Note: the PDK is modified. The flow below ran on ASAP7 with modified .lib files, in which the cells' delays, pin capacitances and power were randomly rescaled. The results are therefore not those of the original ASAP7. The other PDK files (.lef, .gds, wire RC) are unchanged.

### config.mk
export PLATFORM = asap7
export DESIGN_NAME = fetch_ctrl
export DESIGN_NICKNAME = d
export VERILOG_FILES = /design/src/rtl/fetch_ctrl.sv
export SDC_FILE = /design/constraint.sdc
export NUM_CORES = 1
export LEC_CHECK = 0
export BUFFER_PORTS_ARGS = -buffer_cell BUFx2_ASAP7_75t_R
export CAP_MARGIN = 20
export CELL_PAD_IN_SITES_DETAIL_PLACEMENT = 0
export CELL_PAD_IN_SITES_GLOBAL_PLACEMENT = 1
export CORE_ASPECT_RATIO = 0.5
export CORE_MARGIN = 3
export CORE_UTILIZATION = 48
export CORNER = WC
export DETAILED_ROUTE_END_ITERATION = 12
export GPL_TIMING_DRIVEN = 1
export PLACE_DENSITY = 0.92
export SLEW_MARGIN = 0
export SYNTH_ARGS = -nofsm -noshare
export SYNTH_HDL_FRONTEND = slang
export SYNTH_SLANG_ARGS = --single-unit
export WC_NLDM_LIB_FILES = /design/modified/asap7sc7p5t_AO_RVT_SS_nldm_211120.lib /design/modified/asap7sc7p5t_INVBUF_RVT_SS_nldm_220122.lib /design/modified/asap7sc7p5t_OA_RVT_SS_nldm_211120.lib /design/modified/asap7sc7p5t_SIMPLE_RVT_SS_nldm_211120.lib /design/modified/asap7sc7p5t_SEQ_RVT_SS_nldm_220123.lib
### constraint.sdc
# times in ps, capacitances in fF
create_clock -name clk -period 703 [get_ports clk]
set_clock_uncertainty 10 [all_clocks]
set_input_delay 0 -clock clk [delete_from_list [all_inputs] [get_ports clk]]
set_output_delay 0 -clock clk [all_outputs]
set_load 1 [all_outputs]
### src/rtl/fetch_ctrl.sv
// fetch_ctrl: PC sequencer, I-cache req/gnt issue, instruction buffer for decode, redirect squash.
// Define FETCH_PERF_EN to add saturating fetch/drop/stall performance counter outputs.
module fetch_ctrl #(
  parameter int              ADDR       = 32,
  parameter int              INST       = 32,
  parameter logic [ADDR-1:0] RESET_VEC  = '0,
  parameter int              IBUF_DEPTH = 4
) (
  input  logic            clk,
  input  logic            reset,
  output logic            fetch_req,
  output logic [ADDR-1:0] fetch_pc,
  input  logic            fetch_gnt,
  input  logic            ic_valid,
  input  logic [INST-1:0] ic_inst,
  input  logic            redirect_valid,
  input  logic [ADDR-1:0] redirect_pc,
  output logic            dec_valid,
  output logic [ADDR-1:0] dec_pc,
  output logic [INST-1:0] dec_inst,
  input  logic            dec_ready,
  output logic [1:0]      dbg_state
`ifdef FETCH_PERF_EN
  ,
  output logic [31:0]     perf_fetch_cnt,
  output logic [31:0]     perf_drop_cnt,
  output logic [31:0]     perf_stall_cnt
`endif
);

  localparam int CW   = $clog2(IBUF_DEPTH + 1);
  localparam int PW   = $clog2(IBUF_DEPTH);
  localparam int STEP = INST / 8;
  localparam logic [ADDR-1:0] STEP_W     = ADDR'(STEP);
  localparam logic [ADDR-1:0] ALIGN_MASK = ~(STEP_W - 1'b1);
  localparam logic [CW:0]     DEPTH_W    = IBUF_DEPTH[CW:0];

  typedef enum logic [1:0] {S_BOOT = 2'd0, S_RUN = 2'd1, S_DRAIN = 2'd2} state_t;

  state_t          r_state, w_state_nx;
  logic [ADDR-1:0] r_fetch_pc;
  logic [CW-1:0]   r_outst, r_drop, r_count, w_outst_nx;
  logic [PW-1:0]   r_pcq_wr, r_pcq_rd, r_ib_wr, r_ib_rd;
  logic [ADDR-1:0] r_pcq     [IBUF_DEPTH];
  logic [ADDR-1:0] r_ib_pc   [IBUF_DEPTH];
  logic [INST-1:0] r_ib_inst [IBUF_DEPTH];
  logic            w_credit_ok, w_fire, w_resp, w_push, w_pop;

  // Handshakes: a request transfers when fetch_req & fetch_gnt, a response when ic_valid
  // (no backpressure), a decode pop when dec_valid & dec_ready; req/pc hold until gnt
  // unless a redirect withdraws the request.
  assign w_credit_ok = ({1'b0, r_outst} + {1'b0, r_count}) < DEPTH_W;
  assign fetch_req   = (r_state == S_RUN) && w_credit_ok && !redirect_valid;
  assign w_fire      = fetch_req && fetch_gnt;
  assign w_resp      = ic_valid && (r_outst != '0);
  assign w_push      = w_resp && (r_state == S_RUN) && !redirect_valid;
  assign w_pop       = dec_valid && dec_ready;
  assign w_outst_nx  = r_outst + CW'(w_fire) - CW'(w_resp);

  assign fetch_pc  = r_fetch_pc;
  assign dec_valid = (r_count != '0);
  assign dec_pc    = r_ib_pc[r_ib_rd];
  assign dec_inst  = r_ib_inst[r_ib_rd];
  assign dbg_state = r_state;

  always_comb begin
    w_state_nx = r_state;
    case (r_state)
      S_BOOT:  w_state_nx = S_RUN;
      S_RUN:   if (redirect_valid && (w_outst_nx != '0)) w_state_nx = S_DRAIN;
      S_DRAIN: begin
        if (redirect_valid)
          w_state_nx = (w_outst_nx != '0) ? S_DRAIN : S_RUN;
        else if (w_resp && (r_drop == CW'(1)))
          w_state_nx = S_RUN;
      end
      default: w_state_nx = S_BOOT;
    endcase
  end

  always_ff @(posedge clk) begin
    if (reset) begin
      r_state    <= S_BOOT;
      r_fetch_pc <= RESET_VEC;
      r_outst    <= '0;
      r_drop     <= '0;
      r_count    <= '0;
      r_pcq_wr   <= '0;
      r_pcq_rd   <= '0;
      r_ib_wr    <= '0;
      r_ib_rd    <= '0;
    end else begin
      r_state <= w_state_nx;
      r_outst <= w_outst_nx;
      // The PC tag FIFO tracks every in-flight request, stale or not, so it is never squashed.
      if (w_fire) r_pcq_wr <= r_pcq_wr + 1'b1;
      if (w_resp) r_pcq_rd <= r_pcq_rd + 1'b1;
      if (redirect_valid) begin
        r_fetch_pc <= redirect_pc & ALIGN_MASK;
        r_drop     <= w_outst_nx;
        r_count    <= '0;
        r_ib_wr    <= '0;
        r_ib_rd    <= '0;
      end else begin
        if (w_fire) r_fetch_pc <= r_fetch_pc + STEP_W;
        if ((r_state == S_DRAIN) && w_resp) r_drop <= r_drop - 1'b1;
        if (w_push) r_ib_wr <= r_ib_wr + 1'b1;
        if (w_pop)  r_ib_rd <= r_ib_rd + 1'b1;
        r_count <= r_count + CW'(w_push) - CW'(w_pop);
      end
    end
  end

  always_ff @(posedge clk) begin
    if (w_fire) r_pcq[r_pcq_wr] <= r_fetch_pc;
    if (w_push) begin
      r_ib_pc[r_ib_wr]   <= r_pcq[r_pcq_rd];
      r_ib_inst[r_ib_wr] <= ic_inst;
    end
  end

  // A response with nothing outstanding is an I-cache protocol violation; it is ignored.
  always @(posedge clk) begin
    if (!reset) assert (!(ic_valid && (r_outst == '0)));
  end

`ifdef FETCH_PERF_EN
  logic [31:0] r_perf_fetch, r_perf_drop, r_perf_stall;

  always_ff @(posedge clk) begin
    if (reset) begin
      r_perf_fetch <= '0;
      r_perf_drop  <= '0;
      r_perf_stall <= '0;
    end else begin
      if (w_fire && (r_perf_fetch != '1)) r_perf_fetch <= r_perf_fetch + 1'b1;
      if (w_resp && ((r_state == S_DRAIN) || redirect_valid) && (r_perf_drop != '1))
        r_perf_drop <= r_perf_drop + 1'b1;
      if ((r_state == S_RUN) && !w_credit_ok && (r_perf_stall != '1))
        r_perf_stall <= r_perf_stall + 1'b1;
    end
  end

  assign perf_fetch_cnt = r_perf_fetch;
  assign perf_drop_cnt  = r_perf_drop;
  assign perf_stall_cnt = r_perf_stall;
`endif

endmodule

### asap7_excerpts/config.mk
# From asap7/config.mk (excerpt)
# A value set with ?= is a default, which the design's own settings replace.
export DONT_USE_CELLS          = *x1p*_ASAP7* *xp*_ASAP7*
export DONT_USE_CELLS          += SDF* ICG*
export PLACE_DENSITY ?= 0.60
export MIN_ROUTING_LAYER       ?= M2
export MIN_CLK_ROUTING_LAYER   ?= M4
export MAX_ROUTING_LAYER       ?= M7
### asap7_excerpts/tech.lef
# From asap7/lef/asap7_tech_1x_201209.lef (excerpt)
LAYER M2
  TYPE ROUTING ;
  DIRECTION HORIZONTAL ;
  WIDTH 0.018 ;
  PITCH 0.045 0.036 ;
END M2
LAYER M3
  TYPE ROUTING ;
  DIRECTION VERTICAL ;
  PITCH 0.036 ;
  WIDTH 0.018 ;
END M3
LAYER M4
  TYPE ROUTING ;
  DIRECTION HORIZONTAL ;
  PITCH 0.048 ;
  WIDTH 0.024 ;
END M4
LAYER M5
  TYPE ROUTING ;
  DIRECTION VERTICAL ;
  PITCH 0.048 ;
  WIDTH 0.024 ;
END M5
LAYER M6
  TYPE ROUTING ;
  DIRECTION HORIZONTAL ;
  PITCH 0.064 ;
  WIDTH 0.032 ;
END M6
LAYER M7
  TYPE ROUTING ;
  DIRECTION VERTICAL ;
  PITCH 0.064 ;
  WIDTH 0.032 ;
  TYPE ROUTING ;
  DIRECTION VERTICAL ;
END M7
# From asap7/lef/asap7sc7p5t_28_R_1x_220121a.lef (excerpt)
SITE asap7sc7p5t
  CLASS CORE ;
  SIZE 0.054 BY 0.270 ;
END asap7sc7p5t
### asap7_excerpts/setRC.tcl
# From asap7/setRC.tcl (excerpt)
# kohm/um and fF/um, for estimates until the routed wires are extracted.
set_layer_rc -layer M2 -resistance 4.62311E-02 -capacitance 1.84542E-01
set_layer_rc -layer M3 -resistance 3.63251E-02 -capacitance 1.53955E-01
set_layer_rc -layer M4 -resistance 2.03083E-02 -capacitance 1.89434E-01
set_layer_rc -layer M5 -resistance 1.93005E-02 -capacitance 1.71593E-01
set_layer_rc -layer M6 -resistance 1.18619E-02 -capacitance 1.76146E-01
set_layer_rc -layer M7 -resistance 1.25311E-02 -capacitance 1.47030E-01
set_wire_rc -signal -resistance 3.23151E-02 -capacitance 1.73323E-01
set_wire_rc -clock -resistance 5.13971E-02 -capacitance 1.44549E-01
### asap7_excerpts/modified/cells.lib
/* modified .lib: these are not the original PDK's values */
/* Excerpt of the modified library that the flow read. Cells: for some kinds of gate, the type with
   the most instances after synthesis of the first run. It also covers part of the worst setup path
   after synthesis of the first run. Some of that path's arcs have their delay table, with only the
   index points near the path's slews and loads. Where several tables fit an arc's edges, the
   slowest sets its delay; tables that set no delay on this path are left out. The other tables are
   samples, cut to their first index points. Units and nominal conditions, the same in each file,
   are given once. Other cells, attributes and tables are omitted. */
/* /design/modified/asap7sc7p5t_AO_RVT_SS_nldm_211120.lib (modified) */
library (asap7sc7p5t_AO_RVT_SS_nldm_211120) {
  delay_model : table_lookup;
  capacitive_load_unit (1,ff);
  leakage_power_unit : "1pW";
  time_unit : "1ps";
  voltage_unit : "1V";
  nom_voltage : 0.63;
  lu_table_template (delay_template_7x7_x1) {
    variable_1 : input_net_transition;
    variable_2 : total_output_net_capacitance;
  }
  power_lut_template (power_template_7x7_x1) {
    variable_1 : input_transition_time;
    variable_2 : total_output_net_capacitance;
  }
  cell (AO21x1_ASAP7_75t_R) {
    area : 0.08748;
    leakage_power () {
      value : 2887.98;
    }
    pin (Y) {
      direction : output;
      function : "(A1 * A2) + (B)";
      max_capacitance : 46.08;
      internal_power () {
        related_pin : "B";
        when : "(!A1 * !A2)";
        rise_power (power_template_7x7_x1) {
          index_1 ("5, 10");
          index_2 ("0.72, 1.44, 2.88");
          values ( \
            "0.14119, 0.145822, 0.149362", \
            "0.1371, 0.141911, 0.145786" \
          );
        }
      }
    }
    pin (A1) {
      direction : input;
      capacitance : 0.44762;
      rise_capacitance : 0.44762;
      fall_capacitance : 0.441142;
    }
    pin (A2) {
      direction : input;
      capacitance : 0.459579;
      rise_capacitance : 0.459372;
      fall_capacitance : 0.459579;
    }
    pin (B) {
      direction : input;
      capacitance : 0.460353;
      rise_capacitance : 0.457047;
      fall_capacitance : 0.460353;
    }
  }
  cell (AO32x1_ASAP7_75t_R) {
    area : 0.11664;
    pin (Y) {
      direction : output;
      function : "(A1 * A2 * A3) + (B1 * B2)";
      max_capacitance : 46.08;
      timing () {
        related_pin : "A2";
        timing_sense : positive_unate;
        timing_type : combinational;
        when : "(A1 * A3 * B1 * !B2)";
        cell_rise (delay_template_7x7_x1) {
          index_1 ("40, 80");
          index_2 ("0.72, 1.44");
          values ( \
            "56.4374, 64.4911", \
            "67.2301, 75.4468" \
          );
        }
      }
    }
    pin (A1) {
      direction : input;
      capacitance : 0.406271;
      rise_capacitance : 0.403772;
      fall_capacitance : 0.406271;
    }
    pin (A2) {
      direction : input;
      capacitance : 0.333083;
      rise_capacitance : 0.333083;
      fall_capacitance : 0.33075;
    }
    pin (A3) {
      direction : input;
      capacitance : 0.375104;
      rise_capacitance : 0.375104;
      fall_capacitance : 0.371781;
    }
    pin (B1) {
      direction : input;
      capacitance : 0.361391;
      rise_capacitance : 0.361391;
      fall_capacitance : 0.361187;
    }
    pin (B2) {
      direction : input;
      capacitance : 0.324592;
      rise_capacitance : 0.324592;
      fall_capacitance : 0.320946;
    }
  }
}
/* /design/modified/asap7sc7p5t_INVBUF_RVT_SS_nldm_220122.lib (modified) */
library (asap7sc7p5t_INVBUF_RVT_SS_nldm_211120) {
  lu_table_template (delay_template_7x7_x1) {
    variable_1 : input_net_transition;
    variable_2 : total_output_net_capacitance;
  }
  power_lut_template (power_template_7x7_x1) {
    variable_1 : input_transition_time;
    variable_2 : total_output_net_capacitance;
  }
  cell (BUFx2_ASAP7_75t_R) {
    area : 0.0729;
    leakage_power () {
      value : 3243.75;
    }
    pin (Y) {
      direction : output;
      function : "A";
      max_capacitance : 92.16;
      timing () {
        related_pin : "A";
        timing_sense : positive_unate;
        timing_type : combinational;
        cell_rise (delay_template_7x7_x1) {
          index_1 ("10, 20, 40");
          index_2 ("1.44, 2.88, 5.76");
          values ( \
            "22.0955, 26.5655, 34.5969", \
            "25.1135, 29.5431, 37.6655", \
            "30.8297, 35.2766, 43.4065" \
          );
        }
      }
      internal_power () {
        related_pin : "A";
        rise_power (power_template_7x7_x1) {
          index_1 ("5, 10");
          index_2 ("1.44, 2.88, 5.76");
          values ( \
            "0.242373, 0.253413, 0.262052", \
            "0.239023, 0.249692, 0.258424" \
          );
        }
      }
    }
    pin (A) {
      direction : input;
      capacitance : 0.47611;
      rise_capacitance : 0.47611;
      fall_capacitance : 0.475992;
    }
  }
  cell (INVx1_ASAP7_75t_R) {
    area : 0.04374;
    leakage_power () {
      value : 841.518;
    }
    pin (Y) {
      direction : output;
      function : "!A";
      max_capacitance : 46.08;
      timing () {
        related_pin : "A";
        timing_sense : negative_unate;
        timing_type : combinational;
        cell_rise (delay_template_7x7_x1) {
          index_1 ("5, 10, 20");
          index_2 ("0.72, 1.44");
          values ( \
            "10.4328, 15.3545", \
            "12.2908, 17.2464", \
            "15.9705, 21.0302" \
          );
        }
      }
    }
    pin (A) {
      direction : input;
      capacitance : 0.491951;
      rise_capacitance : 0.491951;
      fall_capacitance : 0.491395;
    }
  }
}
/* /design/modified/asap7sc7p5t_OA_RVT_SS_nldm_211120.lib (modified) */
library (asap7sc7p5t_OA_RVT_SS_nldm_211120) {
  lu_table_template (delay_template_7x7_x1) {
    variable_1 : input_net_transition;
    variable_2 : total_output_net_capacitance;
  }
  cell (OA21x2_ASAP7_75t_R) {
    area : 0.10206;
    leakage_power () {
      value : 2196.2;
    }
    pin (Y) {
      direction : output;
      function : "(A1 * B) + (A2 * B)";
      max_capacitance : 92.16;
      timing () {
        related_pin : "B";
        timing_sense : positive_unate;
        timing_type : combinational;
        when : "(A1 * !A2)";
        cell_rise (delay_template_7x7_x1) {
          index_1 ("40, 80, 160");
          index_2 ("1.44, 2.88, 5.76");
          values ( \
            "34.1594, 39.0812, 47.6935", \
            "41.1754, 46.2407, 55.0117", \
            "51.3914, 56.6882, 65.6129" \
          );
        }
      }
    }
    pin (A1) {
      direction : input;
      capacitance : 0.405274;
      rise_capacitance : 0.401581;
      fall_capacitance : 0.405274;
    }
    pin (A2) {
      direction : input;
      capacitance : 0.42891;
      rise_capacitance : 0.42891;
      fall_capacitance : 0.428295;
    }
    pin (B) {
      direction : input;
      capacitance : 0.41997;
      rise_capacitance : 0.41997;
      fall_capacitance : 0.415182;
    }
  }
}
/* /design/modified/asap7sc7p5t_SIMPLE_RVT_SS_nldm_211120.lib (modified) */
library (asap7sc7p5t_SIMPLE_RVT_SS_nldm_211120) {
  lu_table_template (delay_template_7x7_x1) {
    variable_1 : input_net_transition;
    variable_2 : total_output_net_capacitance;
  }
  cell (AND2x2_ASAP7_75t_R) {
    area : 0.08748;
    leakage_power () {
      value : 2303.63;
    }
    pin (Y) {
      direction : output;
      function : "(A * B)";
      max_capacitance : 92.16;
    }
    pin (A) {
      direction : input;
      capacitance : 0.362472;
      rise_capacitance : 0.362472;
      fall_capacitance : 0.354095;
    }
    pin (B) {
      direction : input;
      capacitance : 0.397214;
      rise_capacitance : 0.396809;
      fall_capacitance : 0.397214;
    }
  }
  cell (AND3x1_ASAP7_75t_R) {
    area : 0.08748;
    pin (Y) {
      direction : output;
      function : "(A * B * C)";
      max_capacitance : 46.08;
      timing () {
        related_pin : "B";
        timing_sense : positive_unate;
        timing_type : combinational;
        cell_rise (delay_template_7x7_x1) {
          index_1 ("20, 40");
          index_2 ("1.44, 2.88");
          values ( \
            "38.9125, 48.1419", \
            "43.1298, 52.3445" \
          );
        }
      }
    }
    pin (A) {
      direction : input;
      capacitance : 0.444421;
      rise_capacitance : 0.443107;
      fall_capacitance : 0.444421;
    }
    pin (B) {
      direction : input;
      capacitance : 0.414018;
      rise_capacitance : 0.414018;
      fall_capacitance : 0.406607;
    }
    pin (C) {
      direction : input;
      capacitance : 0.413378;
      rise_capacitance : 0.413378;
      fall_capacitance : 0.404535;
    }
  }
  cell (FAx1_ASAP7_75t_R) {
    area : 0.20412;
    leakage_power () {
      value : 3132.74;
    }
    pin (CON) {
      direction : output;
      function : "(!A * !B) + (!A * !CI) + (!B * !CI)";
      max_capacitance : 46.08;
    }
    pin (SN) {
      direction : output;
      function : "(A * B * !CI) + (A * !B * CI) + (!A * B * CI) + (!A * !B * !CI)";
      max_capacitance : 46.08;
      timing () {
        related_pin : "CI";
        timing_sense : non_unate;
        timing_type : combinational;
        cell_fall (delay_template_7x7_x1) {
          index_1 ("40, 80, 160");
          index_2 ("1.44, 2.88");
          values ( \
            "101.097, 151.747", \
            "115.193, 166.604", \
            "138.727, 193.556" \
          );
        }
      }
    }
    pin (A) {
      direction : input;
      capacitance : 1.73186;
      rise_capacitance : 1.73186;
      fall_capacitance : 1.72846;
    }
    pin (B) {
      direction : input;
      capacitance : 1.89496;
      rise_capacitance : 1.89391;
      fall_capacitance : 1.89496;
    }
    pin (CI) {
      direction : input;
      capacitance : 1.43798;
      rise_capacitance : 1.43325;
      fall_capacitance : 1.43798;
    }
  }
  cell (NAND2x1_ASAP7_75t_R) {
    area : 0.08748;
    leakage_power () {
      value : 1489.05;
    }
    pin (Y) {
      direction : output;
      function : "(!A) + (!B)";
      max_capacitance : 46.08;
    }
    pin (A) {
      direction : input;
      capacitance : 0.721421;
      rise_capacitance : 0.721421;
      fall_capacitance : 0.696088;
    }
    pin (B) {
      direction : input;
      capacitance : 0.721066;
      rise_capacitance : 0.720995;
      fall_capacitance : 0.721066;
    }
  }
  cell (NAND3x1_ASAP7_75t_R) {
    area : 0.16038;
    pin (Y) {
      direction : output;
      function : "(!A) + (!B) + (!C)";
      max_capacitance : 46.08;
      timing () {
        related_pin : "A";
        timing_sense : negative_unate;
        timing_type : combinational;
        cell_rise (delay_template_7x7_x1) {
          index_1 ("80, 160");
          index_2 ("0.72, 1.44");
          values ( \
            "41.7512, 51.6122", \
            "56.7686, 69.7913" \
          );
        }
      }
    }
    pin (A) {
      direction : input;
      capacitance : 0.940134;
      rise_capacitance : 0.939276;
      fall_capacitance : 0.940134;
    }
    pin (B) {
      direction : input;
      capacitance : 0.913466;
      rise_capacitance : 0.913466;
      fall_capacitance : 0.879263;
    }
    pin (C) {
      direction : input;
      capacitance : 0.873038;
      rise_capacitance : 0.873038;
      fall_capacitance : 0.832135;
    }
  }
  cell (NOR2x1_ASAP7_75t_R) {
    area : 0.08748;
    leakage_power () {
      value : 2502.18;
    }
    pin (Y) {
      direction : output;
      function : "(!A * !B)";
      max_capacitance : 46.08;
      timing () {
        related_pin : "A";
        timing_sense : negative_unate;
        timing_type : combinational;
        cell_rise (delay_template_7x7_x1) {
          index_1 ("5, 10, 20");
          index_2 ("0.72, 1.44, 2.88");
          values ( \
            "12.9686, 17.2932, 25.848", \
            "14.4864, 18.8431, 27.433", \
            "17.114, 21.5033, 30.1455" \
          );
        }
      }
    }
    pin (A) {
      direction : input;
      capacitance : 0.639339;
      rise_capacitance : 0.620903;
      fall_capacitance : 0.639339;
    }
    pin (B) {
      direction : input;
      capacitance : 0.649845;
      rise_capacitance : 0.649845;
      fall_capacitance : 0.648673;
    }
  }
  cell (OR3x1_ASAP7_75t_R) {
    area : 0.08748;
    leakage_power () {
      value : 1369.98;
    }
    pin (Y) {
      direction : output;
      function : "(A) + (B) + (C)";
      max_capacitance : 46.08;
      timing () {
        related_pin : "A";
        timing_sense : positive_unate;
        timing_type : combinational;
        cell_rise (delay_template_7x7_x1) {
          index_1 ("5, 10, 20");
          index_2 ("0.72, 1.44, 2.88");
          values ( \
            "19.4433, 24.369, 33.8076", \
            "21.206, 26.1559, 35.639", \
            "24.7212, 29.6448, 39.0201" \
          );
        }
      }
    }
    pin (A) {
      direction : input;
      capacitance : 0.538195;
      rise_capacitance : 0.538195;
      fall_capacitance : 0.53747;
    }
    pin (B) {
      direction : input;
      capacitance : 0.500685;
      rise_capacitance : 0.494223;
      fall_capacitance : 0.500685;
    }
    pin (C) {
      direction : input;
      capacitance : 0.501196;
      rise_capacitance : 0.49244;
      fall_capacitance : 0.501196;
    }
  }
  cell (TIELOx1_ASAP7_75t_R) {
    area : 0.04374;
    leakage_power () {
      value : 2.59198;
    }
    pin (L) {
      direction : output;
      function : "0";
    }
  }
  cell (XNOR2x2_ASAP7_75t_R) {
    area : 0.16038;
    leakage_power () {
      value : 6133.53;
    }
    pin (Y) {
      direction : output;
      function : "(A * B) + (!A * !B)";
      max_capacitance : 92.16;
      timing () {
        related_pin : "A";
        timing_sense : positive_unate;
        timing_type : combinational;
        when : "B";
        cell_rise (delay_template_7x7_x1) {
          index_1 ("5, 10");
          index_2 ("1.44, 2.88, 5.76");
          values ( \
            "44.794, 53.0607, 67.3442", \
            "46.653, 54.9227, 69.2075" \
          );
        }
      }
    }
    pin (A) {
      direction : input;
      capacitance : 0.730775;
      rise_capacitance : 0.730115;
      fall_capacitance : 0.730775;
    }
    pin (B) {
      direction : input;
      capacitance : 0.695621;
      rise_capacitance : 0.695621;
      fall_capacitance : 0.626655;
    }
  }
}
/* /design/modified/asap7sc7p5t_SEQ_RVT_SS_nldm_220123.lib (modified) */
library (asap7sc7p5t_SEQ_RVT_SS_nldm_220123) {
  lu_table_template (delay_template_7x7) {
    variable_1 : input_net_transition;
    variable_2 : total_output_net_capacitance;
  }
  power_lut_template (passive_power_template_7x1) {
    variable_1 : input_transition_time;
  }
  cell (DFFHQNx1_ASAP7_75t_R) {
    area : 0.2916;
    leakage_power () {
      value : 5950.17;
    }
    pin (QN) {
      direction : output;
      function : "IQN";
      max_capacitance : 46.08;
      timing () {
        related_pin : "CLK";
        timing_sense : non_unate;
        timing_type : rising_edge;
        cell_rise (delay_template_7x7) {
          index_1 ("5, 10, 20");
          index_2 ("2.88, 5.76");
          values ( \
            "85.4849, 105.752", \
            "87.2203, 107.484", \
            "90.7441, 111.015" \
          );
        }
      }
    }
    pin (CLK) {
      direction : input;
      capacitance : 0.393041;
      rise_capacitance : 0.392979;
      fall_capacitance : 0.393041;
      internal_power () {
        when : "(!D * !QN)";
        fall_power (passive_power_template_7x1) {
          index_1 ("5, 10, 20");
          values ( \
            "0.609258, 0.606419, 0.600888" \
          );
        }
      }
    }
    pin (D) {
      direction : input;
      capacitance : 0.461759;
      rise_capacitance : 0.461759;
      fall_capacitance : 0.456418;
    }
    ff (IQN,IQNN) {
      clocked_on : "CLK";
      next_state : "!D";
    }
  }
}
# results with the modified .lib
# The excerpt's cells in the synthesized netlist of the first run
[synth_cells_by_type] cell_type="BUFx2" n=430 area_um2=31.347
[synth_cells_by_type] cell_type="DFFHQNx1" n=421 area_um2=122.764
[synth_cells_by_type] cell_type="AO21x1" n=328 area_um2=28.693
[synth_cells_by_type] cell_type="NAND2x1" n=285 area_um2=24.932
[synth_cells_by_type] cell_type="OA21x2" n=261 area_um2=26.638
[synth_cells_by_type] cell_type="INVx1" n=232 area_um2=10.148
[synth_cells_by_type] cell_type="NOR2x1" n=215 area_um2=18.808
[synth_cells_by_type] cell_type="OR3x1" n=86 area_um2=7.523
[synth_cells_by_type] cell_type="AND2x2" n=58 area_um2=5.074
[synth_cells_by_type] cell_type="AND3x1" n=27 area_um2=2.362
[synth_cells_by_type] cell_type="XNOR2x2" n=15 area_um2=2.406
[synth_cells_by_type] cell_type="AO32x1" n=15 area_um2=1.750
[synth_cells_by_type] cell_type="NAND3x1" n=5 area_um2=0.802
[synth_cells_by_type] cell_type="FAx1" n=2 area_um2=0.408
[synth_cells_by_type] cell_type="TIELOx1" n=1 area_um2=0.044
[synth_cells_by_type] cell_type="other types (17)" n=154 area_um2=18.138
[synth_cells_by_type] cell_type="total" n=2535 area_um2=301.835

# Cell delays on the worst setup path before layout of the first run
# No wires, ideal clock.
[synth_launch] path_type="register to register" launch_clock_arrival_ps=0.0
[synth_arcs] cell_type="DFFHQNx1" arc="CLK -> QN" edges="rise -> rise" in_slew_ps=0.0 fanout=5 load_cap_fF=4.59 arc_delay_ps=95.8 out_arrival_ps=95.8
[synth_arcs] cell_type="OA21x2" arc="B -> Y" edges="rise -> rise" in_slew_ps=78.3 fanout=1 load_cap_fF=0.38 arc_delay_ps=37.2 out_arrival_ps=132.9
[synth_arcs] cell_type="OA211x2" arc="A2 -> Y" edges="rise -> rise" in_slew_ps=11.6 fanout=1 load_cap_fF=0.48 arc_delay_ps=29.6 out_arrival_ps=162.5
[synth_arcs] cell_type="BUFx2" arc="A -> Y" edges="rise -> rise" in_slew_ps=14.5 fanout=6 load_cap_fF=2.95 arc_delay_ps=28.1 out_arrival_ps=190.6
[synth_arcs] cell_type="AND3x1" arc="B -> Y" edges="rise -> rise" in_slew_ps=22.6 fanout=4 load_cap_fF=1.60 arc_delay_ps=40.5 out_arrival_ps=231.1
[synth_arcs] cell_type="BUFx2" arc="A -> Y" edges="rise -> rise" in_slew_ps=28.9 fanout=10 load_cap_fF=4.35 arc_delay_ps=36.3 out_arrival_ps=267.3
[synth_arcs] cell_type="BUFx2" arc="A -> Y" edges="rise -> rise" in_slew_ps=30.9 fanout=10 load_cap_fF=5.02 arc_delay_ps=38.7 out_arrival_ps=306.0
[synth_arcs] cell_type="NAND2x1" arc="B -> Y" edges="rise -> fall" in_slew_ps=34.7 fanout=1 load_cap_fF=0.77 arc_delay_ps=20.8 out_arrival_ps=326.8
[synth_arcs] cell_type="AOI21x1" arc="A2 -> Y" edges="fall -> rise" in_slew_ps=22.4 fanout=1 load_cap_fF=1.43 arc_delay_ps=32.6 out_arrival_ps=359.4
[synth_arcs] cell_type="FAx1" arc="CI -> SN" edges="rise -> fall" in_slew_ps=57.6 fanout=5 load_cap_fF=2.82 arc_delay_ps=156.2 out_arrival_ps=515.6
[synth_arcs] cell_type="NAND3x1" arc="A -> Y" edges="fall -> rise" in_slew_ps=114.4 fanout=1 load_cap_fF=0.33 arc_delay_ps=42.2 out_arrival_ps=557.8
[synth_arcs] cell_type="AO32x1" arc="A2 -> Y" edges="rise -> rise" in_slew_ps=45.8 fanout=1 load_cap_fF=0.48 arc_delay_ps=55.3 out_arrival_ps=613.0
[synth_arcs] cell_type="BUFx2" arc="A -> Y" edges="rise -> rise" in_slew_ps=25.4 fanout=1 load_cap_fF=0.46 arc_delay_ps=23.6 out_arrival_ps=636.7
[synth_path_end] arrival_ps=636.7 required_ps=667.0 path_slack_ps=30.3

# results with the modified .lib
==> key figures, run 1 <==
Routing
  • DRT Wirelength: 6042 um
  • Routed len/inst: 2.165 um
  • Iter 0 DRT Violations: 440
  • Average via count per standard cell: 7.187
  • Routed via count: 20058
  • Drt drc: 0
  • Antenna viol nets, final: 0
  • Detailed Routing Iterations Pass 1: 4

GRT
  • Total GRT Usage: 7.138%
  • Global-route wire length before repair: 9300 um
  • Gr ovfl total: 0
  • Vias in the first global route: 18087
  • Largest net degree at the start of global routing: 89

Floorplanning
  • Die area: 984.0 um2
  • Die Ht: 23.73 um
  • Core area: 612.1 um2
  • Die width: 41.46 um
  • Site Rows: 64
  • Top Ports: 170
  • Initial Utilization: 49.31%

Final layout
  • Final nets: 2686
  • Fraction of layout cells with a size suffix above 1: 37.07%
  • Multi-input combinational cell area: 137.4 um2
  • Antenna diodes: 0
  • Layout area overhead: 6.352%
  • Register area: 122.8 um2
  • Filler Cell Count: 3081

Timing
  • RSZ-0062 raised after global routing: no
  • Number of hold violations in the final report: 0
  • Tcrit/Tclk final: 86.08%
  • Final setup margin: 97.82 ps
  • Setup_tns: 0 ps
  • Worst Tran Pin Value: 244.3 ps
  • Slew Limit Headroom: 23.67%
  • Worst hold slack: 5.079 ps
  • Final setup fails: 0
  • Max Freq: 1.652 GHz
  • Min cycle time layout: 605.2 ps
  • Slew Limit Fails: 0

Worst setup path
  • Max FO, Critical Path: 9
  • Crit path kind: flip-flop to flip-flop
  • Worst r2r src: fetch_pc[2]$_SDFFE_PP0P_
  • CP Data Arrival Time: 700 ps
  • CP required: 797 ps
  • Cells on worst reg2reg path: 7
  • Reg2reg setup slack: 98 ps
  • CP Launch Type: flip-flop
  • Crit path capture type: flip-flop
  • Worst r2r dst: fetch_pc[20]$_SDFFE_PP0P_

Place
  • DP Wirelength: 3854 um
  • Setup WS pre-CTS: 113.7 ps
  • PortBufs: 163
  • Routability cong.: 0.5484

Power
  • Pwr Density: 7917 nW/um2
  • Flop pwr share: 44.4%
  • Pleak: 6655 nW
  • Total Power: 0.002542 W
  • P_int: 0.002032 W
  • Comb pwr share: 34.3%
  • Clock share of power: 21.2%
  • VDD IR max: 0.003391 V
  • Sw power: 0.0005030 W
  • Switching part of the total: 19.79%

Synth
  • Area contributors post-synth: DFFHQNx1 41%, BUFx2 10%, AO21x1 9.5%
  • Most common cell in the netlist: BUFx2
  • Synth top area share: 40.67%
  • Yosys cell types: 32
  • Seq/Total Area, Yosys: 40.67%
  • Commonest cells in the netlist: 430 x BUFx2, 421 x DFFHQNx1, 328 x AO21x1
  • Biggest area consumer among synthesized cells: DFFHQNx1
  • Yosys warns: 1
  • Synthesized flop and latch total: 421
  • Netlist Area Pre-Place: 301.8 um2
  • Async S/R FF share, synth: 0%
  • Syn_area_per_cell: 0.1191 um2
  • Synth Instances: 2535
  • Top FF cell, synth: DFFHQNx1

Clocking
  • Clock Tree Buf Depth: 3
  • Clock Sinks: 421
  • Clock Pin Slew Worst Setup and Hold Paths: 21 ps
  • Inserted Clock Buffers: 22
  • Worst skew pair latency: 112 ps
  • H-tree levels: 1
  • CTS Root Cell: BUFx8
  • CTS tree: done

Hold path
  • Hold crit path type: input port to flip-flop
  • Hold EP: fetch_pc[9]$_SDFFE_PP0P_
  • Hold Path Stages: 6
  • Min-delay src: redirect_pc[9]

Run status
  • Run status: finished clean

Run
  • Max-cap viol count: 0
==> flip-flops by register name (all words and copies together), names as in the netlist, named ones only <==
| name | count |
|---|---|
| dbg_state | 2 |
| fetch_pc | 30 |
| r_count | 3 |
| r_drop | 3 |
| r_ib_inst | 128 |
| r_ib_pc | 120 |
| r_ib_rd | 2 |
| r_ib_wr | 2 |
| r_outst | 3 |
| r_pcq | 120 |
| r_pcq_rd | 2 |
| r_pcq_wr | 2 |
==> cell usage in the layout (no fill, tap or decap), types with 2 or more instances in the layout <==
cell	Yosys	layout
DFFHQNx1	421	418
AND4x1	4	4
INVx2	0	2
DFFHQNx3	0	2
OR2x2	9	9
AO221x1	2	2
AO32x1	15	15
BUFx3	2	29
BUFx10	0	2
BUFx2	430	452
OA21x2	261	261
NAND2x1	285	285
INVx3	0	4
NOR2x1	215	215
OA211x2	97	97
FAx1	2	2
AOI21x1	9	9
XNOR2x1	2	2
XNOR2x2	15	15
TIELOx1	1	4
NAND3x1	5	5
OR3x1	86	86
AO21x1	328	328
BUFx6f	0	7
AND2x2	58	58
BUFx16f	0	19
AOI211x1	2	2
OR5x1	5	5
AND3x1	27	27
BUFx8	0	6
OAI21x1	3	3
INVx1	232	230
AND5x1	3	3
XOR2x2	3	3
AO22x1	4	4
BUFx12f	0	3
OR4x1	6	6
==> repair_timing <==
| item | 4_1_cts | 5_1_grt |
|---|---|---|
| setup buffers | 0 | 0 |
| hold endpoints to repair | 174 | 4 |
| resized for setup | 0 | 0 |
| hold buffers | 281 | 4 |
==> layer usage <==
metal / vias to the layer above / track usage, % / wire length [um]
M7: - / 0 / 0
M4: 180 / 1.453 / 465
M1: 8127 / - / -
M6: 0 / 0 / 0
M3: 912 / 15.00 / 2967
M2: 10837 / 16.18 / 2344
M5: 2 / 1.722 / 264
==> worst max-delay path: stages (launching register included) <==
cell      delay, ps
DFFHQNx1        108
OR5x1            97
OR5x1           123
NOR2x1           59
AND2x2           49
XNOR2x2          76
AO21x1           44
BUFx2            27
==> per-stage QoR <==
step / area [um2] / util [%] / instances
floorplan: 302.0 / - / 2538
global placement: 290.7 / 47.49 / 2466
detailed placement: 290.7 / 47.49 / 2466
CTS: 320.7 / 52.39 / 2787
global route: 321.0 / 52.44 / 2791
finish: 321.0 / 52.44 / 2791
==> power by group through the flow <==
stage	combinational [W]	clock, W	sequential [W]
after floorplan	0.000817	0	0.00115
after global placement	0.000817	0	0.00115
after detailed placement	0.000822	0	0.00115
after CTS	0.000876	0.000543	0.00113
after global routing	0.000912	0.000558	0.00114
final	0.000872	0.000540	0.00113
==> logic make-up after synthesis <==
family	share of synthesized area, %
flops	40.67
simple gates	20.62
xor+xnor	1.072
other cells	0.01449
fa+ha+maj	0.1787
compound gates	23.64
buf+inv	13.81
==> layout make-up <==
class,count,area share [%]
clock buffer,34,2.689
timing repair buffer,484,11.28
tie,4,0.05450
clock inverter,6,0.2861
multi-input combinational,1449,42.79
inverter,232,3.170
tap,161,1.463
sequential,421,38.27
==> worst max path at each step <==
stage / slack (ps) / cells after the start / start / end
after floorplan: 30 / 12 / r_outst[1]$_SDFF_PP0_ / dbg_state[1]$_SDFFE_PP0P_
after global placement: 126 / 9 / r_outst[1]$_SDFF_PP0_ / dbg_state[0]$_SDFFE_PP0P_
after detailed placement: 114 / 9 / r_outst[1]$_SDFF_PP0_ / dbg_state[0]$_SDFFE_PP0P_
after CTS: 104 / 7 / fetch_pc[2]$_SDFFE_PP0P_ / fetch_pc[20]$_SDFFE_PP0P_
after global routing: 83 / 7 / r_outst[1]$_SDFF_PP0_ / r_ib_inst[3][8]$_DFFE_PP_
final: 98 / 7 / fetch_pc[2]$_SDFFE_PP0P_ / fetch_pc[20]$_SDFFE_PP0P_
No activity file was read; power rests on OpenSTA's default activity.
==> inputs of run 2 (changes only) <==
--- a/config.mk
+++ b/config.mk
@@ -11,11 +11,11 @@
 export CELL_PAD_IN_SITES_GLOBAL_PLACEMENT = 1
 export CORE_ASPECT_RATIO = 0.5
 export CORE_MARGIN = 3
-export CORE_UTILIZATION = 48
+export CORE_UTILIZATION = 43
 export CORNER = WC
 export DETAILED_ROUTE_END_ITERATION = 12
 export GPL_TIMING_DRIVEN = 1
-export PLACE_DENSITY = 0.92
+export PLACE_DENSITY = 0.88
 export SLEW_MARGIN = 0
 export SYNTH_ARGS = -nofsm -noshare
 export SYNTH_HDL_FRONTEND = slang
==> constraint.sdc (replaced) <==
# times in ps, capacitances in fF
create_clock -name clk -period 530 [get_ports clk]
set_clock_uncertainty 10 [all_clocks]
set_input_delay 0 -clock clk [delete_from_list [all_inputs] [get_ports clk]]
set_output_delay 0 -clock clk [all_outputs]
set_load 1 [all_outputs]
# results with the modified .lib
==> key figures, run 2 (synthesis gave the netlist of run 1 again) <==
Final layout
  • Layout area overhead: 8.139%
  • Commonest cells after routing, fill and taps aside: 437 x BUFx2, 418 x DFFHQNx1, 328 x AO21x1, 284 x NAND2x1, 261 x OA21x2
  • Finished Core Util: 47.51% (-4.9 points)
  • Fraction of layout cells with a size suffix above 1: 38.14% (+1.1 points)
  • Top Registers: r_ib_inst x128, r_ib_pc x120, r_pcq x120
  • Commonest non-fill, non-tap cell in the layout: BUFx2
  • Max reg flops: 128 (unchanged)
  • Final nets: 2728 (+1.6%)
  • Most flop-heavy register: r_ib_inst
  • Antenna diodes: 0 (unchanged)

Floorplanning
  • Die area: 1075 um2 (+9.3%)
  • Top Ports: 170 (unchanged)
  • Core area: 687.1 um2 (+12%)
  • Site Rows: 68 (+6.3%)
  • Die Ht: 24.73 um (+4.2%)
  • Die width: 43.47 um (+4.8%)
  • Initial Utilization: 43.93% (-5.4 points)

Power
  • Pwr Density: 10450 nW/um2 (+32%)
  • VDD IR max: 0.003718 V (+9.6%)
  • Pleak: 6902 nW (+3.7%)
  • Total Power: 0.003411 W (+34%)

Worst setup path
  • Reg2reg setup slack: 7 ps (-91 ps)
  • CP Launch Type: flip-flop
  • CP Data Arrival Time: 618 ps (-82 ps)
  • Cells on worst reg2reg path: 9 (+2)
  • Max FO, Critical Path: 3 (-6)
  • CP Launch Point: r_outst[1]$_SDFF_PP0_
  • Crit path capture type: flip-flop
  • CP required: 625 ps (-173 ps)
  • Crit path kind: flip-flop to flip-flop
  • Worst Setup EP: r_count[2]$_SDFF_PP0_
  • Worst r2r src: r_outst[1]$_SDFF_PP0_
  • Worst r2r dst: r_count[2]$_SDFF_PP0_

Clocking
  • Clock Tree Buf Depth: 3 (unchanged)
  • Worst skew pair latency: 110 ps (-2 ps)
  • Clock Sinks: 421 (unchanged)
  • CTS Root Cell: BUFx8
  • CTS tree: done
  • H-tree levels: 1 (unchanged)
  • Clock Pin Slew Worst Setup and Hold Paths: 20 ps (about the same)
  • Inserted Clock Buffers: 22 (unchanged)

Hold path
  • Hold Path Stages: 4 (-2)
  • Hold crit path type: input port to flip-flop

Timing
  • Final setup fails: 0 (unchanged)
  • Setup_tns: 0 ps (unchanged)
  • RSZ-0062 raised after global routing: yes
  • Tcrit/Tclk final: 98.74% (+13 points)
  • Worst Tran Pin Value: 247.3 ps (+3.075 ps)
  • Slew Limit Headroom: 22.71% (-0.96 points)
  • Min cycle time layout: 523.3 ps (-81.85 ps)
  • Number of hold violations in the final report: 0 (unchanged)
  • Slew Limit Fails: 0 (unchanged)
  • Max Freq: 1.911 GHz (+16%)

Place
  • DP Wirelength: 4209 um (+9.2%)
  • Routability cong.: 0.5479 (about the same)
  • PortBufs: 163 (unchanged)

Routing
  • Antenna viol nets, final: 0 (unchanged)
  • Routed len/inst: 2.190 um (+1.2%)
  • DRT Wirelength: 6226 um (+3.0%)
  • Iter 0 DRT Violations: 416 (-5.5%)
  • Average via count per standard cell: 7.144 (-0.60%)
  • Routed via count: 20309 (+1.3%)
  • Detailed Routing Iterations Pass 1: 4 (unchanged)
  • Drt drc: 0 (unchanged)

GRT
  • Total GRT Usage: 6.702% (-0.44 points)
  • Gr ovfl total: 0 (unchanged)
  • Global-route wire length before repair: 9566 um (+2.9%)
  • Vias in the first global route: 18291 (+1.1%)
  • Largest net degree at the start of global routing: 63 (-29%)

Run status
  • Run status: finished clean

Run
  • Max-cap viol count: 0 (unchanged)
==> run 2: cell count changes in the layout (fill, tap and decap cells not counted), moves of 2 or more <==
cell,previous run,this run
BUFx3,29,77
BUFx12f,3,1
BUFx10,2,5
BUFx2,452,437
INVx3,4,2
BUFx6f,7,15
==> run 2: worst min path at each step <==
stage                                           end             from
after CTS                 fetch_pc[17]$_SDFFE_PP0P_  redirect_pc[17]
final                        r_drop[0]$_SDFFE_PP0P_   redirect_valid
after global placement    fetch_pc[21]$_SDFFE_PP0P_  redirect_pc[21]
after floorplan           fetch_pc[12]$_SDFFE_PP0P_  redirect_pc[12]
after detailed placement  fetch_pc[21]$_SDFFE_PP0P_  redirect_pc[21]
after global routing         r_drop[0]$_SDFFE_PP0P_   redirect_valid
==> run 2: final cells by class <==
type                    instances  area, um2
fillers                      3342      360.7
well taps                     171      4.986
inverters                     232      10.18
clock inverters                 5      1.166
tie cells                       4     0.1750
clock buffers                  35      8.967
repair buffers                526      40.56
multi-input cells            1449      137.5
flip-flops and latches        421      122.8
==> run 2: metal layers <==
metal | share of wire, % | vias to the layer above | wire length [um] | GRT usage, %
M7 | 0 | - | 0 | 0
M2 | 38 | 10977 | 2390 | 14.93
M4 | 7.3 | 201 | 452 | 1.209
M6 | 0 | 0 | 0 | 0
M1 | - | 8209 | - | -
M5 | 4.1 | 2 | 257 | 1.608
M3 | 50 | 920 | 3126 | 14.47
==> run 2: critical path, stage by stage (launching register included) <==
cell	delay (ps)
DFFHQNx1	83
BUFx3	31
NAND3x1	30
AND4x1	55
XNOR2x2	83
NOR2x1	22
FAx1	33
XNOR2x2	69
XNOR2x2	74
AND2x2	28
==> run 2: repair_timing <==
action	4_1_cts	5_1_grt
gates resized for setup	0	0
pin swaps	1	1
endpoints found under the setup margin	4	5
setup buffers	2	2
cloned	0	0
hold buffers	271	0
hold endpoints to repair	173	0
==> run 2: through the flow <==
stage,std cells,worst slack (ps),hold WS (ps),area (um2)
after global placement,2528,-87.00,34.37,296.1
after global routing,2843,-7.927,1.365,326.4
after CTS,2841,1.966,0.6865,326.2
after detailed placement,2528,-99.48,34.12,296.1
final,2843,6.670,1.635,326.4
after floorplan,2538,-119.5,9.472,302.5
==> run 2: power breakdown <==
part           leakage (nW)  internal [W]  switching (W)
clock                   340      0.000496       0.000235
combinational          4100      0.000821       0.000361
sequential             2460       0.00142      0.0000762
==> inputs of run 3 (changes only) <==
--- a/config.mk
+++ b/config.mk
@@ -5,7 +5,7 @@
 export SDC_FILE = /design/constraint.sdc
 export NUM_CORES = 1
 export LEC_CHECK = 0
-export BUFFER_PORTS_ARGS = -buffer_cell BUFx2_ASAP7_75t_R
+export BUFFER_PORTS_ARGS = -buffer_cell BUFx3_ASAP7_75t_R
 export CAP_MARGIN = 20
 export CELL_PAD_IN_SITES_DETAIL_PLACEMENT = 0
 export CELL_PAD_IN_SITES_GLOBAL_PLACEMENT = 1
# results with the modified .lib
==> key figures, run 3 (synthesis gave the netlist of run 1 again) <==
Run status
  • Run status: finished clean

Routing
  • Routed len/inst: 2.226 um (+1.6%)
  • Antenna viol nets, final: 0 (unchanged)
  • M4 Wirelength: 482 um (+6.6%)
  • Iter 0 DRT Violations: 398 (-4.3%)
  • M3 routed WL: 3199 um (+2.3%)
  • Drt drc: 0 (unchanged)
  • DRT Wirelength: 6355 um (+2.1%)
  • Average via count per standard cell: 7.092 (-0.71%)
  • Wire length on M2: 2411 um (+0.88%)
  • Detailed Routing Iterations Pass 1: 4 (unchanged)
  • Routed via count: 20249 (-0.30%)

Clocking
  • CTS tree: done
  • Clock Pin Slew Worst Setup and Hold Paths: 24 ps (+4 ps)
  • H-tree levels: 1 (unchanged)
  • Worst skew pair latency: 112 ps (+2 ps)
  • Clock Tree Buf Depth: 3 (unchanged)
  • Inserted Clock Buffers: 23 (+4.5%)
  • Clock Sinks: 421 (unchanged)
  • CTS Root Cell: BUFx8

Worst setup path
  • Max incr delay on CP: 82 ps (about the same)
  • Max FO, Critical Path: 3 (unchanged)
  • Crit path kind: flip-flop to flip-flop
  • CP Data Arrival Time: 618 ps (about the same)
  • CP dominant cell by count: XNOR2x2
  • CP cell instances: BUFx3 -> NAND3x1 -> AND4x1 -> XNOR2x2 -> NOR2x1 -> FAx1 -> XNOR2x2 -> XNOR2x2 -> AND2x2
  • Crit path capture type: flip-flop
  • Crit-path slowest cell: XNOR2x2
  • Reg2reg setup slack: 10 ps (+3 ps)
  • CP Launch Type: flip-flop
  • CP required: 628 ps (+4 ps)

Final layout
  • Non-Filler Instances: 2855 (+0.42%)
  • Top Registers: r_ib_inst x128, r_ib_pc x120, r_pcq x120
  • Max reg flops: 128 (unchanged)
  • Final nets: 2740 (+0.44%)
  • Commonest cells after routing, fill and taps aside: 418 x DFFHQNx1, 328 x AO21x1, 287 x BUFx2, 284 x NAND2x1, 261 x OA21x2
  • Antenna diodes: 0 (unchanged)
  • Filler Cell Count: 3331 (-0.33%)
  • Layout area overhead: 9.173%
  • Fraction of layout cells with a size suffix above 1: 38.41% (+0.28 points)
  • Most flop-heavy register: r_ib_inst
  • Commonest non-fill, non-tap cell in the layout: DFFHQNx1

Timing
  • Slew Limit Fails: 0 (unchanged)
  • Tcrit/Tclk final: 98.10% (-0.64 points)
  • Number of hold violations in the final report: 0 (unchanged)
  • Worst Tran Pin Value: 266.3 ps (+18.97 ps)
  • Min cycle time layout: 519.9 ps (-3.398 ps)
  • Slew Limit Headroom: 16.78% (-5.9 points)
  • RSZ-0062 raised after global routing: yes
  • Max Freq: 1.923 GHz (+0.65%)
  • Final setup fails: 0 (unchanged)

Place
  • Routability cong.: 0.5497 (+0.33%)
  • Placed Instances: 2526 (-0.079%)
  • DP Wirelength: 4220 um (+0.25%)
  • PortBufs: 163 (unchanged)

Floorplanning
  • Die Ht: 24.73 um (unchanged)
  • Die width: 43.47 um (unchanged)
  • Core area: 687.1 um2 (unchanged)
  • Initial Utilization: 43.93% (unchanged)
  • Top Ports: 170 (unchanged)
  • Site Rows: 68 (unchanged)
  • Die area: 1075 um2 (unchanged)

GRT
  • Global-route wire length before repair: 9807 um (+2.5%)
  • Gr ovfl total: 0 (unchanged)
  • Total GRT Usage: 6.856% (+0.15 points)
  • Largest net degree at the start of global routing: 63 (unchanged)
  • Vias in the first global route: 18818 (+2.9%)

Power
  • Pwr Density: 10520 nW/um2 (+0.71%)
  • VDD IR max: 0.004623 V (+24%)
  • Total Power: 0.003468 W (+1.7%)
  • Pleak: 7045 nW (+2.1%)

Hold path
  • Hold crit path type: input port to flip-flop

Run
  • Max-cap viol count: 0 (unchanged)
run 3: cell types whose count changed in the layout (fill, tap and decap cells not counted):
cell | before | now
INVx6 | 0 | 1
BUFx3 | 77 | 235
BUFx10 | 5 | 1
CKINVDCx5p33 | 1 | 0
BUFx6f | 15 | 18
INVx3 | 2 | 4
CKINVDCx6p67 | 1 | 0
BUFx8 | 6 | 8
BUFx2 | 437 | 287
CKINVDCx10 | 1 | 2
CKINVDCx8 | 0 | 1
run 3: area by class of cell:
cell class / instances / area [um2] / area share, %
Tap cell: 171 / 4.986 / 1.513
Multi-Input combinational cell: 1449 / 137.5 / 41.74
Inverter: 232 / 10.18 / 3.088
Clock inverter: 8 / 1.429 / 0.4336
Tie cell: 4 / 0.1750 / 0.05309
Sequential cell: 421 / 122.8 / 37.28
Clock buffer: 33 / 8.500 / 2.580
Timing Repair Buffer: 537 / 43.89 / 13.32
run 3: per-layer routing:
metal | GRT usage (%) | vias to the layer above
M7 | 0 | -
M6 | 0 | 0
M5 | 1.667 | 2
M4 | 1.233 | 208
M3 | 15.00 | 903
M2 | 15.02 | 10900
M1 | - | 8236
run 3: repair_timing:
action	CTS	global route
endpoints found under the setup margin	4	16
hold endpoints to repair	174	3
hold buffers	281	3
setup buffers	2	2
resized for setup	0	0
pin swaps	1	4
run 3: worst max-delay path: cells and delay by family (launching register included):
| family | cells | cell delay, ps |
|---|---|---|
| xor gates and xnor gates | 3 | 226 |
| adders and majority gates | 1 | 32 |
| buffers and inverters | 1 | 31 |
| DFF | 1 | 79 |
| and+or+nand+nor | 4 | 138 |
run 3: worst paths after layout:
kind	startpoint	end	cells after the start
setup / recovery	r_outst[0]$_SDFF_PP0_	r_count[2]$_SDFF_PP0_	9
hold / removal	redirect_pc[27]	fetch_pc[27]$_SDFFE_PP0P_	7
setup reg to reg	r_outst[0]$_SDFF_PP0_	r_count[2]$_SDFF_PP0_	9
hold reg to reg	r_pcq[3][24]$_DFFE_PP_	r_pcq[3][24]$_DFFE_PP_	2
run 3: through the flow:
step	cell area (um2)	setup slack [ps]	utilization [%]	setup TNS, ps	hold WS [ps]
6_report	329.5	10.07	47.96	0	3.196
4_1_cts	329.1	1.144	47.89	0	0.6566
2_1_floorplan	302.5	-119.5	-	-285.2	9.472
3_3_place_gp	298.5	-83.90	43.44	-163.8	33.78
3_5_place_dp	298.5	-91.90	43.44	-195.2	32.62
5_1_grt	329.5	-3.974	47.96	-3.974	0.4832
run 3: power breakdown:
part           switching [W]  internal [W]  leakage (nW)  total (W)
registers          0.0000772       0.00142          2460    0.00149
clock network       0.000240      0.000477           330   0.000718
logic               0.000366      0.000885          4250    0.00126
total               0.000684       0.00278          7040    0.00347
